--- config.mk ---
export PLATFORM = asap7
export DESIGN_NAME = hazard_scoreboard_flat
export DESIGN_NICKNAME = d
export VERILOG_FILES = /design/src/rtl/hazard_scoreboard_pkg.sv /design/src/rtl/hazard_scoreboard_if.sv /design/src/rtl/hazard_scoreboard_mdu_tracker.sv /design/src/rtl/hazard_scoreboard.sv /design/src/flat_wrapper.sv
export SDC_FILE = /design/constraint.sdc
export NUM_CORES = 1
export LEC_CHECK = 0
export ABC_AREA = 1
export BUFFER_PORTS_ARGS = -buffer_cell BUFx2_ASAP7_75t_R
export CAP_MARGIN = 10
export CORE_ASPECT_RATIO = 1.5
export CORE_MARGIN = 1.2
export CORE_UTILIZATION = 50
export CORNER = BC
export DETAILED_ROUTE_END_ITERATION = 6
export GPL_TIMING_DRIVEN = 0
export PLACE_DENSITY = 0.8
export SYNTH_ARGS = -nofsm -noshare
export SYNTH_HDL_FRONTEND = slang
export SYNTH_HIERARCHICAL = 1
export SYNTH_MINIMUM_KEEP_SIZE = 0
export SYNTH_SLANG_ARGS = --single-unit
--- constraint.sdc ---
# times in ps, capacitances in fF
create_clock -name clk -period 400 [get_ports clk]
set_clock_uncertainty 20 [all_clocks]
set_input_delay 0 -clock clk [delete_from_list [all_inputs] [get_ports clk]]
set_output_delay 0 -clock clk [all_outputs]
set_load 1 [all_outputs]
--- src/rtl/hazard_scoreboard_pkg.sv ---
// rtl/hazard_scoreboard_pkg.sv - shared constants and types for the hazard scoreboard
package hazard_scoreboard_pkg;

    localparam int REG_W_DFLT   = 5;
    localparam int MDU_LAT_DFLT = 4;
    localparam int ZERO_REG     = 0;

    // Debug encoding of the highest-priority stall reason this cycle
    typedef enum logic [1:0] {
        HZ_NONE     = 2'd0,
        HZ_LOAD_USE = 2'd1,
        HZ_BRANCH   = 2'd2,
        HZ_MDU      = 2'd3
    } hazard_cause_e;

    typedef enum logic {
        MDU_IDLE = 1'b0,
        MDU_BUSY = 1'b1
    } mdu_state_e;

endpackage

--- src/rtl/hazard_scoreboard_if.sv ---
// rtl/hazard_scoreboard_if.sv - pipeline-to-scoreboard hazard signal bundle
interface hazard_scoreboard_if
    import hazard_scoreboard_pkg::*;
#(
    parameter int REG_W = REG_W_DFLT
) ();

    logic [REG_W-1:0] rsD;
    logic [REG_W-1:0] rtD;
    logic             useRsD;
    logic             useRtD;
    logic             branchD;
    logic             regWriteD;
    logic [REG_W-1:0] writeRegD;
    logic             mduOpD;
    logic             regWriteE;
    logic             memToRegE;
    logic [REG_W-1:0] writeRegisterE;
    logic             memToRegM;
    logic [REG_W-1:0] writeRegisterM;
    logic             mduStartE;
    logic [REG_W-1:0] mduDestE;

    logic             stallF;
    logic             stallD;
    logic             flushE;
    logic             mduBusy;
    logic             mduDone;
    logic [REG_W-1:0] mduDestW;
    logic             mduOverrun;
    hazard_cause_e    hazardCause;

    // Pipeline side: presents stage information, receives stall controls
    modport master (
        output rsD, rtD, useRsD, useRtD, branchD, regWriteD, writeRegD, mduOpD,
               regWriteE, memToRegE, writeRegisterE, memToRegM, writeRegisterM,
               mduStartE, mduDestE,
        input  stallF, stallD, flushE, mduBusy, mduDone, mduDestW, mduOverrun,
               hazardCause
    );

    // Scoreboard side
    modport slave (
        input  rsD, rtD, useRsD, useRtD, branchD, regWriteD, writeRegD, mduOpD,
               regWriteE, memToRegE, writeRegisterE, memToRegM, writeRegisterM,
               mduStartE, mduDestE,
        output stallF, stallD, flushE, mduBusy, mduDone, mduDestW, mduOverrun,
               hazardCause
    );

endinterface

--- src/rtl/hazard_scoreboard_mdu_tracker.sv ---
// rtl/hazard_scoreboard_mdu_tracker.sv - tracks the single outstanding MDU op
module mdu_tracker
    import hazard_scoreboard_pkg::*;
#(
    parameter int MDU_LAT = MDU_LAT_DFLT,
    parameter int REG_W   = REG_W_DFLT
) (
    input  logic             clk,
    input  logic             rst,
    input  logic             start,
    input  logic [REG_W-1:0] destIn,
    output logic             busy,
    output logic             done,
    output logic [REG_W-1:0] dest,
    output logic             overrun
);

    // Counter must hold MDU_LAT-1; keep at least one bit when MDU_LAT is 1
    localparam int CNT_W = (MDU_LAT > 1) ? $clog2(MDU_LAT) : 1;
    localparam logic [CNT_W-1:0] CNT_LOAD = CNT_W'(MDU_LAT - 1);

    mdu_state_e       state;
    mdu_state_e       stateNext;
    logic [CNT_W-1:0] cnt;
    logic [CNT_W-1:0] cntNext;
    logic [REG_W-1:0] destNext;

    // State, counter, destination and sticky overrun registers
    always_ff @(posedge clk) begin
        if (rst) begin
            state   <= MDU_IDLE;
            cnt     <= '0;
            dest    <= '0;
            overrun <= 1'b0;
        end else begin
            state   <= stateNext;
            cnt     <= cntNext;
            dest    <= destNext;
            // An issue attempt while an op is outstanding is dropped and flagged
            overrun <= overrun | (start & (state == MDU_BUSY));
        end
    end

    // Next-state: load on issue from IDLE, count down while BUSY, release at zero
    always_comb begin
        stateNext = state;
        cntNext   = cnt;
        destNext  = dest;
        case (state)
            MDU_IDLE: begin
                if (start) begin
                    stateNext = MDU_BUSY;
                    cntNext   = CNT_LOAD;
                    destNext  = destIn;
                end
            end
            MDU_BUSY: begin
                if (cnt == '0) begin
                    stateNext = MDU_IDLE;
                end else begin
                    cntNext = cnt - CNT_W'(1);
                end
            end
            default: begin
                stateNext = MDU_IDLE;
            end
        endcase
    end

    // Outputs: busy for the whole op, done on its final cycle
    always_comb begin
        busy = (state == MDU_BUSY);
        done = (state == MDU_BUSY) && (cnt == '0);
    end

endmodule

--- src/rtl/hazard_scoreboard.sv ---
// rtl/hazard_scoreboard.sv - load-use, branch and MDU hazard stall/flush control
module hazard_scoreboard
    import hazard_scoreboard_pkg::*;
#(
    parameter int MDU_LAT = MDU_LAT_DFLT,
    parameter int REG_W   = REG_W_DFLT
) (
    input  logic              clk,
    input  logic              rst,
    hazard_scoreboard_if.slave hz
);

    logic             mduBusy;
    logic             mduDone;
    logic [REG_W-1:0] mduDest;
    logic             mduOverrun;
    logic             lwStall;
    logic             branchStall;
    logic             mduStall;

    // r0 is hardwired, so a match on it never creates a dependency
    function automatic logic regHit(input logic [REG_W-1:0] a, input logic [REG_W-1:0] b);
        return (a != REG_W'(ZERO_REG)) && (a == b);
    endfunction

    mdu_tracker #(
        .MDU_LAT (MDU_LAT),
        .REG_W   (REG_W)
    ) uTracker (
        .clk     (clk),
        .rst     (rst),
        .start   (hz.mduStartE),
        .destIn  (hz.mduDestE),
        .busy    (mduBusy),
        .done    (mduDone),
        .dest    (mduDest),
        .overrun (mduOverrun)
    );

    // Hazard detection: loads in E, branch operands not yet forwardable, MDU in flight
    always_comb begin
        lwStall = hz.memToRegE &
                  ((hz.useRsD & regHit(hz.rsD, hz.writeRegisterE)) |
                   (hz.useRtD & regHit(hz.rtD, hz.writeRegisterE)));

        branchStall = hz.branchD &
                      ((hz.regWriteE & (regHit(hz.writeRegisterE, hz.rsD) |
                                        regHit(hz.writeRegisterE, hz.rtD))) |
                       (hz.memToRegM & (regHit(hz.writeRegisterM, hz.rsD) |
                                        regHit(hz.writeRegisterM, hz.rtD))));

        // writeRegD term prevents WAW reordering; mduOpD is the one-op structural limit
        mduStall = mduBusy &
                   ((hz.useRsD & regHit(hz.rsD, mduDest)) |
                    (hz.useRtD & regHit(hz.rtD, mduDest)) |
                    (hz.regWriteD & regHit(hz.writeRegD, mduDest)) |
                    hz.mduOpD);
    end

    // Drive pipeline controls and the debug cause
    always_comb begin
        hz.stallF     = lwStall | branchStall | mduStall;
        hz.stallD     = lwStall | branchStall | mduStall;
        hz.flushE     = lwStall | branchStall | mduStall;
        hz.mduBusy    = mduBusy;
        hz.mduDone    = mduDone;
        hz.mduDestW   = mduDest;
        hz.mduOverrun = mduOverrun;
        if (lwStall) begin
            hz.hazardCause = HZ_LOAD_USE;
        end else if (branchStall) begin
            hz.hazardCause = HZ_BRANCH;
        end else if (mduStall) begin
            hz.hazardCause = HZ_MDU;
        end else begin
            hz.hazardCause = HZ_NONE;
        end
    end

endmodule

--- src/flat_wrapper.sv ---
// flat-port wrapper written by rule: the top's interface ports become plain ports
module hazard_scoreboard_flat import hazard_scoreboard_pkg::*;
#(
    parameter int MDU_LAT = MDU_LAT_DFLT,
    parameter int REG_W   = REG_W_DFLT
)
  (clk, rst, hz_rsD, hz_rtD, hz_useRsD, hz_useRtD, hz_branchD, hz_regWriteD, hz_writeRegD, hz_mduOpD, hz_regWriteE, hz_memToRegE, hz_writeRegisterE, hz_memToRegM, hz_writeRegisterM, hz_mduStartE, hz_mduDestE, hz_stallF, hz_stallD, hz_flushE, hz_mduBusy, hz_mduDone, hz_mduDestW, hz_mduOverrun, hz_hazardCause);
  hazard_scoreboard_if #(.REG_W(REG_W)) hz_i ();
  input  logic clk;
  input  logic rst;
  input wire logic [$bits(hz_i.rsD)-1:0] hz_rsD;
  input wire logic [$bits(hz_i.rtD)-1:0] hz_rtD;
  input wire logic [$bits(hz_i.useRsD)-1:0] hz_useRsD;
  input wire logic [$bits(hz_i.useRtD)-1:0] hz_useRtD;
  input wire logic [$bits(hz_i.branchD)-1:0] hz_branchD;
  input wire logic [$bits(hz_i.regWriteD)-1:0] hz_regWriteD;
  input wire logic [$bits(hz_i.writeRegD)-1:0] hz_writeRegD;
  input wire logic [$bits(hz_i.mduOpD)-1:0] hz_mduOpD;
  input wire logic [$bits(hz_i.regWriteE)-1:0] hz_regWriteE;
  input wire logic [$bits(hz_i.memToRegE)-1:0] hz_memToRegE;
  input wire logic [$bits(hz_i.writeRegisterE)-1:0] hz_writeRegisterE;
  input wire logic [$bits(hz_i.memToRegM)-1:0] hz_memToRegM;
  input wire logic [$bits(hz_i.writeRegisterM)-1:0] hz_writeRegisterM;
  input wire logic [$bits(hz_i.mduStartE)-1:0] hz_mduStartE;
  input wire logic [$bits(hz_i.mduDestE)-1:0] hz_mduDestE;
  output wire logic [$bits(hz_i.stallF)-1:0] hz_stallF;
  output wire logic [$bits(hz_i.stallD)-1:0] hz_stallD;
  output wire logic [$bits(hz_i.flushE)-1:0] hz_flushE;
  output wire logic [$bits(hz_i.mduBusy)-1:0] hz_mduBusy;
  output wire logic [$bits(hz_i.mduDone)-1:0] hz_mduDone;
  output wire logic [$bits(hz_i.mduDestW)-1:0] hz_mduDestW;
  output wire logic [$bits(hz_i.mduOverrun)-1:0] hz_mduOverrun;
  output wire logic [$bits(hz_i.hazardCause)-1:0] hz_hazardCause;
  assign hz_i.rsD = hz_rsD;
  assign hz_i.rtD = hz_rtD;
  assign hz_i.useRsD = hz_useRsD;
  assign hz_i.useRtD = hz_useRtD;
  assign hz_i.branchD = hz_branchD;
  assign hz_i.regWriteD = hz_regWriteD;
  assign hz_i.writeRegD = hz_writeRegD;
  assign hz_i.mduOpD = hz_mduOpD;
  assign hz_i.regWriteE = hz_regWriteE;
  assign hz_i.memToRegE = hz_memToRegE;
  assign hz_i.writeRegisterE = hz_writeRegisterE;
  assign hz_i.memToRegM = hz_memToRegM;
  assign hz_i.writeRegisterM = hz_writeRegisterM;
  assign hz_i.mduStartE = hz_mduStartE;
  assign hz_i.mduDestE = hz_mduDestE;
  assign hz_stallF = hz_i.stallF;
  assign hz_stallD = hz_i.stallD;
  assign hz_flushE = hz_i.flushE;
  assign hz_mduBusy = hz_i.mduBusy;
  assign hz_mduDone = hz_i.mduDone;
  assign hz_mduDestW = hz_i.mduDestW;
  assign hz_mduOverrun = hz_i.mduOverrun;
  assign hz_hazardCause = hz_i.hazardCause;
  hazard_scoreboard #(.MDU_LAT(MDU_LAT), .REG_W(REG_W)) u_core (.clk(clk), .rst(rst), .hz(hz_i));
endmodule
Word-level counts from Yosys, hierarchy flattened
Cells that the tools add are included.
{"block": "word_totals", "latch_bits": 0, "n_memories": 0, "word_cells": 65, "rom_bits": 0, "mem_bits_rw": 0, "input_bits": 41, "ff_bits": 9, "out_inout_bits": 13}
{"block": "classes", "shift": 0, "mul": 0, "n_bitwise": 22, "div_mod_pow": 0, "n_reduce_logical": 18, "magnitude_cmp": 0, "eq_ne": 11, "n_mux": 9, "add_sub_neg": 1}
{"cell": "$eq A5 B5 Y1", "count": 9}
{"cell": "$reduce_bool A5 Y1", "count": 5}
{"cell": "$and A1 B1 Y1", "count": 11}
{"cell": "$logic_and A1 B1 Y1", "count": 10}
{"cell": "$mux W2", "count": 5}
{"cell": "$or A1 B1 Y1", "count": 10}
{"cell": "$ne A2 B2 Y1 const B", "count": 2}
{"cell": "$pmux W2 S2", "count": 1}
{"cell": "$reduce_and A2 Y1", "count": 2}
{"cell": "$logic_not A2 Y1", "count": 1}
{"cell": "$mux W1", "count": 2}
{"cell": "$pmux W1 S2", "count": 1}
{"cell": "$sub A2 B1 Y2 const B", "count": 1}
{"cell": "$not A1 Y1", "count": 1}

Longest topological paths before layout
Gate-level depths: netlist of the first run.
{"block": "logic_depth", "word_depth": 10, "ltp_mapped": 11}

Hierarchy
Netlist of the first run, hierarchy kept.
{"module": "hazard_scoreboard", "cells_per_inst": 117, "n_inst": 1, "seq_area_each_um2": 0.000, "area_each_um2": 13.224}
{"module": "mdu_tracker", "cells_per_inst": 52, "n_inst": 1, "seq_area_each_um2": 2.624, "area_each_um2": 6.444}

Least setup slack after synthesis of the first run
Ideal clock, no wire load.
{"block": "synth_timing", "kind": "reg2out", "from": "register u_core.uTracker.dest[1]", "to": "output hz_stallD", "slack_ps": 208.5, "stages_incl_launch_ff": 11, "required_time_ps": 380.0, "arrival_ps": 171.5, "cell_sequence": "DFFHQNx1 > INVx1 > INVx1 > OA21x2 > NAND2x1 > NOR2x1 > NAND2x1 > NAND2x1 > OAI21x1 > NAND3x1 > BUFx2"}
{"block": "synth_between", "elab_chain_len": 8, "word_cells_on_any_way": 14}
{"element": "from (decl)", "line": "hazard_scoreboard_mdu_tracker.sv:14", "text": "output logic [REG_W-1:0] dest,"}
{"element": "from (signal assigned)", "line": "hazard_scoreboard_mdu_tracker.sv:38", "text": "dest <= destNext;"}
{"element": "$eq A5 B5 Y1", "line": "hazard_scoreboard.sv:23", "text": "return (a != REG_W'(ZERO_REG)) && (a == b);"}
{"element": "$logic_and A1 B1 Y1", "line": "hazard_scoreboard.sv:23"}
{"element": "$and A1 B1 Y1, on equally long branches", "line": "hazard_scoreboard.sv:54, hazard_scoreboard.sv:55"}
{"element": "$or A1 B1 Y1", "line": "hazard_scoreboard.sv:54", "text": "((hz.useRsD & regHit(hz.rsD, mduDest)) |"}
{"element": "$or A1 B1 Y1 *", "line": "hazard_scoreboard.sv:55", "text": "(hz.useRtD & regHit(hz.rtD, mduDest)) |"}
{"element": "$or A1 B1 Y1 *", "line": "hazard_scoreboard.sv:56", "text": "(hz.regWriteD & regHit(hz.writeRegD, mduDest)) |"}
{"element": "$and A1 B1 Y1 *", "line": "hazard_scoreboard.sv:53", "text": "mduStall = mduBusy &"}
{"element": "$or A1 B1 Y1 *"}
{"element": "to (decl)", "line": "flat_wrapper.sv:27", "text": "output wire logic [$bits(hz_i.stallD)-1:0] hz_stallD;"}
Mark *: on every way between the ends. The rest lies on a longest branch, timed or not.

Worst setup path after layout of the first run
{"block": "layout_timing", "from": "register u_core.uTracker.dest[1]", "to": "output hz_stallF"}
{"block": "layout_between", "elab_chain_len": 8, "word_cells_on_any_way": 14}
{"element": "$eq A5 B5 Y1", "line": "hazard_scoreboard.sv:23"}
{"element": "$logic_and A1 B1 Y1", "line": "hazard_scoreboard.sv:23"}
{"element": "$and A1 B1 Y1, on equally long branches", "line": "hazard_scoreboard.sv:54, hazard_scoreboard.sv:55"}
{"element": "$or A1 B1 Y1", "line": "hazard_scoreboard.sv:54"}
{"element": "$or A1 B1 Y1 *", "line": "hazard_scoreboard.sv:55"}
{"element": "$or A1 B1 Y1 *", "line": "hazard_scoreboard.sv:56"}
{"element": "$and A1 B1 Y1 *", "line": "hazard_scoreboard.sv:53"}
{"element": "$or A1 B1 Y1 *", "line": "hazard_scoreboard.sv:62", "text": "hz.stallF = lwStall | branchStall | mduStall;"}
{"element": "to (decl)", "line": "flat_wrapper.sv:26", "text": "output wire logic [$bits(hz_i.stallF)-1:0] hz_stallF;"}
Marks and branches as above.

==> results of run 1 <==
[tightest hold or removal path, stage by stage]
cell     delay, ps
BUFx2           10
BUFx2           12
BUFx2           22
AOI21x1          9
OA21x2          12
[cells in the mapped netlist]
cell / count
OR2x4: 1
AND2x4: 1
AOI211x1: 1
AND2x2: 1
XNOR2x2: 14
INVx1: 27
AO21x1: 2
BUFx6f: 2
OR2x2: 1
AND3x1: 2
OAI21x1: 8
NAND2x2: 2
NOR3x1: 2
XOR2x2: 14
AOI21x1: 20
AOI22x1: 1
NOR2x1: 20
INVx3: 1
DFFHQNx1: 9
NOR2x2: 5
NAND2x1: 21
XNOR2x1: 2
NAND3x1: 5
INVx2: 1
OA21x2: 2
BUFx2: 4
[sequential cells by signal (all words and copies together), names as in the netlist]
register	count
u_core/uTracker/cnt	2
u_core/uTracker/overrun	1
u_core/uTracker/busy	1
u_core/uTracker/dest	5
[where the power goes]
part	internal (mW)	leakage (nW)	switching, mW
sequential	0.0371	1.46	0.00254
clock	0.0268	0.359	0.0140
combinational	0.0442	15.8	0.0405
[repair_timing]
action	in CTS	in global routing
endpoints found under the hold margin	9	0
setup endpoints to repair	0	0
hold buffers	26	0
[cell families (layout without fill, tap and decap cells)]
kind of cell    Yosys count  count (layout)
simple gates             61              61
buf+inv                  35             116
compound gates           34              34
xor+xnor                 30              30
flops                     9               9
[metal layers]
metal	GRT usage [%]	share of wire [%]	wire, µm	vias up
M2	12.9	31	137	838
M3	16.3	51	225	91
M4	2.84	8.3	37	35
M7	0	0	0	-
M1	-	-	-	676
M5	4.49	10	45	0
M6	0	0	0	0
[layout make-up]
class                      instances  area [µm²]  share of cell area, %
buffer                             6       0.583                   2.14
clock buffer                       4       0.452                   1.66
inverter                          29        1.31                   4.81
multi-input combinational        125        15.1                   55.5
sequential                         9        2.62                   9.61
tap                               54        1.57                   5.77
timing repair buffer              77        5.61                   20.6
[per-stage QoR]
step	hold slack [ps]	setup slack (ps)	std cells	cell area (µm²)	util, %
after global routing	2.66	144	304	27.3	73.8
after detailed placement	-2.17	189	274	25.0	67.5
final	2.90	155	304	27.3	73.8
after CTS	1.25	156	304	27.3	73.8
after floorplan	-15.3	209	169	19.7	-
after global placement	-2.36	190	274	25.0	67.5
[how the worst max path moves through the flow]
stage                            startpoint   endpoint  slack, ps
finish              u_core/uTracker/dest[1]  hz_stallF        155
global route        u_core/uTracker/dest[1]  hz_stallF        144
CTS                 u_core/uTracker/dest[1]  hz_stallF        156
detailed placement  u_core/uTracker/dest[1]  hz_stallF        189
global placement    u_core/uTracker/dest[1]  hz_stallF        190
floorplan           u_core/uTracker/dest[1]  hz_stallD        209
==> results.json, run 1 <==
{
  "run_status": "complete, no violations",
  "postCtsResizedCells": 0,
  "wl_per_cell_um": 1.46,
  "worstHoldPathCells": 5,
  "grt_remaining_overflow": 0,
  "synth.area.top_cells": "DFFHQNx1 (13%), AOI21x1 (12%), XNOR2x2 (11%)",
  "period_minus_slack_ps": 245,
  "tightest_slew_ps": 42.7,
  "crit_cells": 11,
  "area_growth_syn_to_layout_pct": 38.8,
  "crit_path_cell_trace": "INVx1 -> INVx1 -> OA21x2 -> NAND2x1 -> NOR2x1 -> NAND2x1 -> NAND2x1 -> OAI21x1 -> NAND3x1 -> BUFx2 -> BUFx2",
  "synthesis.instances": 169,
  "cts.repair_timing.setup_buffer_count": 0,
  "via_count": 1640,
  "tritoncts": "done",
  "initial_core_utilization_pct": 53.2,
  "ctsHtreeMaxLevel": 1,
  "synth-adder-area-share_pct": 0,
  "timing.critical_path.buf_inv": 4,
  "clock_sinks": 9,
  "synth.yosys.seq_area_share_pct": 13.3,
  "initialDrtViolationCount": 1,
  "critPathMaxStageDelay_ps": 41,
  "grt_start_max_net_pins": 10,
  "crit_top_cell": "NAND2x1",
  "route.detailed.vias_per_inst": 5.39,
  "ant_nets": 0,
  "fin_setup_tns_ps": 0,
  "first_global_vias": 1724,
  "grt_first_pass_wirelength_um": 728,
  "synth_simple_gate_area_share_pct": 32.2,
  "floorplan.die_area_um2": 75.8,
  "worst_path_max_delay_cell": "DFFHQNx1",
  "detailedPlacementHpwl_um": 337,
  "layout.cells.most_common": "BUFx2",
  "core_um2": 37.0,
  "cts_inserted_buffers": 3,
  "crit-reg2reg-launch": "u_core/uTracker/busy",
  "overall_routing_resource_usage_pct": 7.52,
  "p_leak_nw": 17.6,
  "final_cell_mix": "BUFx2 (84), INVx1 (27), NAND2x1 (21)",
  "postSynthRegisterBits": 9,
  "max_clock_freq_ghz": 4.08,
  "yosys_warnings": 34,
  "depth_of_the_most_critical_reg_to_reg_path": 6,
  "cts-root-buf": "BUFx2",
  "worstPathArrival_ps": 225,
  "timing_hold_violations_final": 0,
  "critical_path.top_delay_family": "buffers and inverters",
  "die_width_um": 7.52,
  "post_synth_instance_area_um2": 19.7,
  "cell_taking_the_most_area_after_synthesis": "DFFHQNx1",
  "post_synth_num_cell_types": 26,
  "worst_setup_hold_path_clk_slew_ps": 16,
  "timing.max_cap.violations": 0,
  "cts_max_path_buffers": 2,
  "placement_rows": 27,
  "setup_viol": 0,
  "die_height_um": 10.1,
  "holdPathEnd": "u_core/uTracker/cnt[1]",
  "worst_hold_startpoint": "rst",
  "synth.avg_cell_area_um2": 0.116,
  "end_kind": "output pin",
  "fraction_of_post_synthesis_cell_area_in_the_top_cell_type_by_area_pct": 13.3,
  "finalNetCount": 292,
  "irDropWorstVdd_mv": 1.72,
  "power_mw": 0.165,
  "final_layout_size_suffix_gt1_share_pct": 52.0,
  "clk_latency_ps": 30,
  "layout_worst_path_cycle_share_pct": 61.3,
  "setup.worst_path.class": "reg2out",
  "boundaryPins": 54,
  "synth_compound_area_share_pct": 20.2,
  "drt_drc_violations_left": 0,
  "timing.reg2reg.setup_slack_ps": 243,
  "gp_congestion": 0.480,
  "min_path_type": "in2reg",
  "cellPowerDensity_nw_per_um2": 6050,
  "syn-num-nets": 210,
  "worstPathRequired_ps": 380,
  "timing.rr.end": "u_core/uTracker/dest[3]",
  "path_max_fanout": 4,
  "port_buffers": 51,
  "worst_slew_margin_rel_pct": 86.7,
  "drt_wl_total_um": 445,
  "fillCellCount": 182,
  "grt_setup_unrepaired": "no",
  "synthXorXnorAreaFrac_pct": 24.6,
  "drt_first_pass_iters": 2,
  "main_combinational_cell_family_by_area_after_synthesis": "simple AND/OR/NAND/NOR gates",
  "final_max_slew_viol_count": 0,
  "antenna_cells": 0,
  "worstSetupStartpointType": "register"
}
Power figures use the tool's default switching activity.
==> inputs of run 2 (changes only) <==
- ABC_AREA: 1 -> 0
- CORE_UTILIZATION: 50 -> 48
- PLACE_DENSITY: 0.8 -> 0.81
- clock period: 400 -> 260 ps (I/O delays scaled with it)
==> results.json, run 2 <==
{
  "run_status": "complete, no violations",
  "grt_max_usage_layer": "M3",
  "worstSetupStartpointType": "register",
  "worst_setup_hold_path_clk_slew_ps": 16,
  "initial_core_utilization_pct": 51.8,
  "drt_first_pass_iters": 3,
  "p_leak_nw": 15.8,
  "irDropWorstVdd_mv": 2.89,
  "worstPathRequired_ps": 240,
  "period_minus_slack_ps": 254,
  "grt.m4_usage_pct": 2.61,
  "setup_viol": 0,
  "final_cell_count_no_fill": 249,
  "die_height_um": 9.26,
  "grt_start_max_net_pins": 11,
  "synthXorXnorAreaFrac_pct": 35.2,
  "dp_cells": 216,
  "fillCellCount": 144,
  "post_synth_instance_area_um2": 15.0,
  "route.detailed.vias_per_inst": 5.76,
  "internal_power_mw": 0.173,
  "yosys_warnings": 34,
  "pre_cts_slack_ps": 24.2,
  "cts-root-buf": "BUFx2",
  "end_kind": "output pin",
  "boundaryPins": 54,
  "switch_pwr_mw": 0.0693,
  "ys.flop_type": "DFFHQNx1",
  "grt_util_m3_pct": 18.8,
  "largest_register": "u_core/uTracker/dest",
  "first_global_vias": 1517,
  "max_clock_freq_ghz": 3.93,
  "yosys.cell_count.top_type": "XNOR2x2",
  "worst_slew_margin_rel_pct": 87.8,
  "detailedPlacementHpwl_um": 325,
  "gr-usage-m2_pct": 12.1,
  "path_max_fanout": 5,
  "seq_power_share_pct": 25.9,
  "main_combinational_cell_family_by_area_after_synthesis": "XOR/XNOR gates",
  "floorplan.die_area_um2": 64.5,
  "timing_hold_violations_final": 0,
  "synthesis.instances": 115,
  "via_count": 1434,
  "cts_inserted_buffers": 3,
  "initialDrtViolationCount": 14,
  "worstPathArrival_ps": 234,
  "core_um2": 29.0,
  "min_path_type": "in2reg",
  "clock_sinks": 9,
  "tightest_slew_ps": 39.1,
  "gp_congestion": 0.501,
  "wl_per_cell_um": 1.75,
  "cellPowerDensity_nw_per_um2": 10500,
  "pwr-share-clk_pct": 25.8,
  "most_numerous_cell_types_in_the_synthesized_netlist": "XNOR2x2 (23), INVx1 (14), XOR2x2 (10)",
  "fraction_of_post_synthesis_cell_area_in_the_top_cell_type_by_area_pct": 24.5,
  "setup.worst_path.class": "reg2out",
  "final_max_slew_viol_count": 0,
  "synth_simple_gate_area_share_pct": 21.0,
  "final_cell_mix": "BUFx2 (80), XNOR2x2 (23), XOR2x2 (10)",
  "drt_wl_total_um": 435,
  "overall_routing_resource_usage_pct": 8.03,
  "ant_nets": 0,
  "die_width_um": 6.97,
  "antenna_cells": 0,
  "registers_with_the_highest_flip_flop_counts": "u_core/uTracker/dest x5, u_core/uTracker/cnt x2",
  "tritoncts": "done",
  "synth_compound_area_share_pct": 20.8,
  "grt_remaining_overflow": 0,
  "switching_share_pct": 28.6,
  "postSynthRegisterBits": 9,
  "ctsHtreeMaxLevel": 1,
  "layout_worst_path_cycle_share_pct": 97.8,
  "synth.avg_cell_area_um2": 0.131,
  "final_layout_size_suffix_gt1_share_pct": 74.6,
  "comb_power_share_pct": 48.2,
  "syn-num-nets": 156,
  "cell_taking_the_most_area_after_synthesis": "XNOR2x2",
  "grt_first_pass_wirelength_um": 673,
  "area_growth_syn_to_layout_pct": 53.4,
  "post_synth_num_cell_types": 25,
  "timing.max_cap.violations": 0,
  "layout.cells.most_common": "BUFx2",
  "synth-adder-area-share_pct": 0,
  "clk_latency_ps": 29,
  "synthArstFlopShare_pct": 0,
  "synth.yosys.seq_area_share_pct": 17.4,
  "synth.area.top_cells": "XNOR2x2 (25%), DFFHQNx1 (17%), XOR2x2 (11%)",
  "drt_drc_violations_left": 0,
  "placement_rows": 24,
  "finalWorstSetupSlack_ps": 5.70,
  "finalNetCount": 243,
  "cts_max_path_buffers": 2,
  "power_mw": 0.243,
  "port_buffers": 53,
  "largest_register_ffs": 5
}
run 2: cell types whose count changed in the layout (fill, tap and decap cells not counted), moves of 9 or more:
cell / change
INVx1: -18
AOI21x1: -17
XNOR2x2: +9
NOR2x1: -20
NAND2x1: -17
run 2: path summary, 6_finish.rpt:
kind | from | to | slack, ps | cells after the start
setup / recovery | u_core/uTracker/dest[2] | hz_stallF | 6 | 8
hold / removal | hz_mduStartE | u_core/uTracker/overrun | 5 | 5
setup reg to reg | u_core/uTracker/busy | u_core/uTracker/dest[4] | 104 | 4
hold reg to reg | u_core/uTracker/overrun | u_core/uTracker/overrun | 36 | 3
run 2: final cells by class:
cell class              count  area (µm²)  area share (%)
plain buffers               2       0.146           0.632
clock buffers               4       0.452            1.96
inverters                  15       0.758            3.28
multi-input cells          89        11.6            50.3
flip-flops and latches      9        2.64            11.4
well taps                  48        1.40            6.06
repair buffers             82        6.08            26.3
run 2: critical path, cell delays in order, from the launching register on:
cell and delay [ps]:
DFFHQNx1 40, INVx2 14, XNOR2x2 26, OA211x2 26, AO31x2 14, AO221x2 26, OR4x1 28, BUFx2 16
BUFx2 13
run 2: cell families (layout without fill, tap and decap cells):
kind of cell           after synthesis  count (layout)
AND/OR/NAND/NOR                     31              31
XOR/XNOR                            33              33
flip-flops                           9               9
AO/OA/AOI/OAI                       25              25
buffers and inverters               17             103
run 2: power groups by stage:
stage          clock [mW]  combinational (mW)  sequential [mW]
6_report           0.0627               0.117           0.0629
5_1_grt            0.0639               0.122           0.0631
4_1_cts            0.0622               0.113           0.0627
3_5_place_dp            0               0.102           0.0636
3_3_place_gp            0               0.101           0.0635
2_1_floorplan           0              0.0692           0.0631
run 2: through the flow:
stage | setup TNS, ps | utilization (%) | instance area [µm²] | hold slack (ps)
6_report | 0 | 79.5 | 23.1 | 4.58
4_1_cts | 0 | 77.9 | 22.6 | 1.41
3_3_place_gp | 0 | 69.9 | 20.3 | -8.03
5_1_grt | -0.102 | 79.5 | 23.1 | 5.14
3_5_place_dp | 0 | 69.9 | 20.3 | -8.00
2_1_floorplan | 0 | - | 15.0 | -25.3
run 2: layer usage:
metal | up-vias | share of wire (%) | wire length (µm)
M5 | 0 | 10 | 44
M3 | 89 | 53 | 230
M7 | - | 0 | 0
M2 | 729 | 28 | 121
M6 | 0 | 0 | 0
M1 | 575 | - | -
M4 | 41 | 8.7 | 38
run 2: repair_timing:
item / in CTS / in global routing
hold buffers: 22 / 0
setup buffers: 2 / 5
gates resized for setup: 6 / 1
endpoints found under the hold margin: 9 / 0
pin swaps: 0 / 1
endpoints found under the setup margin: 2 / 2
==> inputs of run 3 (changes only) <==
- SYNTH_HIERARCHICAL: 1 -> default
- SYNTH_MINIMUM_KEEP_SIZE: 0 -> default
==> results.json, run 3 <==
{
  "fillCellCount": 147,
  "timing.max_cap.violations": 0,
  "timing.rr.end": "u_core.uTracker.dest[1]",
  "syn-num-nets": 156,
  "worstSetupStartpointType": "register",
  "tightest_slew_ps": 37.0,
  "post_synth_instance_area_um2": 15.0,
  "synthArstFlopShare_pct": 0,
  "grt_setup_unrepaired": "no",
  "registers_with_the_highest_flip_flop_counts": "u_core.uTracker.dest x5, u_core.uTracker.cnt x2",
  "fin_setup_tns_ps": 0,
  "worst_slew_margin_rel_pct": 88.4,
  "gp_congestion": 0.474,
  "area_growth_syn_to_layout_pct": 48.8,
  "path_max_fanout": 6,
  "final_layout_size_suffix_gt1_share_pct": 70.9,
  "drt_drc_violations_left": 0,
  "critical_path_destination": "hz_stallF",
  "period_minus_slack_ps": 255,
  "first_global_vias": 1455,
  "setup_viol": 0,
  "final_core_utilization_pct": 76.7,
  "placement_rows": 24,
  "layout_worst_path_cycle_share_pct": 97.9,
  "worstPathArrival_ps": 235,
  "drt_wl_total_um": 409,
  "overall_routing_resource_usage_pct": 7.98,
  "critPathLaunch": "u_core.uTracker.dest[2]",
  "boundaryPins": 54,
  "initial_core_utilization_pct": 51.5,
  "cts_max_path_buffers": 2,
  "p_leak_nw": 15.0,
  "die_height_um": 9.24,
  "clk_latency_ps": 29,
  "multiInputGateArea_um2": 11.2,
  "floorplan.die_area_um2": 64.3,
  "irDropWorstVdd_mv": 2.71,
  "grt_remaining_overflow": 0,
  "cts-root-buf": "BUFx2",
  "port_buffers": 53,
  "largest_register_ffs": 5,
  "clock_sinks": 9,
  "antenna_cells": 0,
  "most_numerous_cell_types_in_the_synthesized_netlist": "XOR2x2 (21), INVx1 (10), XNOR2x2 (10)",
  "yosys.cell_count.top_type": "XOR2x2",
  "postSynthRegisterBits": 9,
  "core_um2": 29.0,
  "grt_start_max_net_pins": 11,
  "depth_of_the_most_critical_reg_to_reg_path": 5,
  "final_cell_area_um2": 22.3,
  "post_synth_num_cell_types": 27,
  "final_cell_mix": "BUFx2 (86), XOR2x2 (21), INVx1 (10), XNOR2x2 (10), DFFHQNx1 (9)",
  "timing_hold_violations_final": 0,
  "setup.worst_path.class": "reg2out",
  "synthesis.instances": 115,
  "drt_first_pass_iters": 2,
  "die_width_um": 6.96,
  "crit-reg2reg-launch": "u_core.uTracker.busy",
  "ys.flop_type": "DFFHQNx1",
  "ff_latch_area_um2": 2.62,
  "ant_nets": 0,
  "end_kind": "output pin",
  "largest_register": "u_core.uTracker.dest",
  "synth.avg_cell_area_um2": 0.130,
  "power_mw": 0.218,
  "min_path_type": "in2reg",
  "fraction_of_post_synthesis_cell_area_in_the_top_cell_type_by_area_pct": 22.5,
  "yosys_warnings": 1,
  "initialDrtViolationCount": 19,
  "postCtsResizedCells": 0,
  "cell_taking_the_most_area_after_synthesis": "XOR2x2",
  "cellPowerDensity_nw_per_um2": 9780,
  "cts_inserted_buffers": 3,
  "via_count": 1403,
  "layout.cells.most_common": "BUFx2",
  "finalNetCount": 238,
  "wl_per_cell_um": 1.68,
  "worst_setup_hold_path_clk_slew_ps": 13,
  "detailedPlacementHpwl_um": 326,
  "max_clock_freq_ghz": 3.93,
  "final_max_slew_viol_count": 0,
  "route.detailed.vias_per_inst": 5.75,
  "synth.area.top_cells": "XOR2x2 (23%), DFFHQNx1 (18%), XNOR2x2 (11%)",
  "tritoncts": "done",
  "synth.yosys.seq_area_share_pct": 17.5,
  "grt_first_pass_wirelength_um": 662,
  "placed_area_um2": 20.2,
  "worstPathRequired_ps": 240,
  "ctsHtreeMaxLevel": 1,
  "run_status": "complete, no violations",
  "timing.reg2reg.setup_slack_ps": 90
}
-- run 3: cell count changes in the layout (fill, tap and decap cells not counted), sizes merged, moves of 2 or more --
| cell | before | now |
|---|---|---|
| XOR2 | 10 | 24 |
| XNOR2 | 23 | 10 |
| INV | 15 | 11 |
| AND3 | 6 | 3 |
| AND4 | 3 | 5 |
| AO31 | 2 | 0 |
| NAND2 | 5 | 7 |
-- run 3: cell type report --
type / count / area share (%)
Sequential cell: 9 / 11.8
Timing Repair Buffer: 77 / 25.2
Inverter: 11 / 2.23
Clock buffer: 4 / 1.31
Multi-Input combinational cell: 87 / 50.1
Tap cell: 48 / 6.29
Buffer: 8 / 3.08
-- run 3: logic make-up (layout without fill, tap and decap cells) --
logic type / after synthesis / in the layout / share of synthesized area, %
AOI/OAI and AO/OA: 22 / 22 / 17.7
buffers and inverters: 19 / 100 / 7.89
DFF: 9 / 9 / 17.5
xor gates and xnor gates: 34 / 34 / 36.7
and+or+nand+nor: 31 / 31 / 20.1
-- run 3: metal layers --
metal  vias up  wire [µm]  share of wire (%)  GRT usage (%)
M3          98        215                 53           17.9
M1         557          -                  -              -
M7           -          0                  0              0
M2         722        134                 33           14.6
M6           0          0                  0              0
M5           0         20                4.9           2.69
M4          26         39                9.5           3.08
-- run 3: critical path: stages (launching register included) --
cell and delay (ps):
DFFHQNx1 39, BUFx6f 18, XOR2x1 17, OA211x2 26, AND5x1 16, AO221x2 27
OR4x1 31, BUFx2 16, BUFx2 13
-- run 3: per-stage QoR --
| step | instances | hold slack (ps) | setup WS, ps |
|---|---|---|---|
| 3_5_place_dp | 216 | -7.88 | 40.8 |
| 5_1_grt | 244 | 1.46 | 0.644 |
| 6_report | 244 | 1.79 | 5.44 |
| 4_1_cts | 244 | 2.33 | 8.43 |
| 3_3_place_gp | 216 | -8.39 | 43.2 |
| 2_1_floorplan | 115 | -25.3 | 58.4 |
-- run 3: power breakdown --
part	switching [mW]	leakage [nW]	total (mW)	internal [mW]
Clock	0.0188	0.174	0.0391	0.0203
Combinational	0.0442	13.4	0.118	0.0735
Sequential	0.00299	1.45	0.0610	0.0580
-- run 3: worst min-delay path by stage --
stage / start / end / slack, ps / depth (start not counted)
after global routing: hz_mduStartE / u_core.uTracker.overrun / 1 / 5
after CTS: hz_mduStartE / u_core.uTracker.overrun / 2 / 5
after detailed placement: rst / u_core.uTracker.cnt[0] / -8 / 2
after floorplan: rst / u_core.uTracker.cnt[0] / -25 / 1
final: hz_mduStartE / u_core.uTracker.overrun / 2 / 5
after global placement: rst / u_core.uTracker.cnt[0] / -8 / 2
-- run 3: timing repair --
item,in CTS,in global routing
setup buffers,0,0
hold endpoints to repair,9,0
hold buffers,24,0
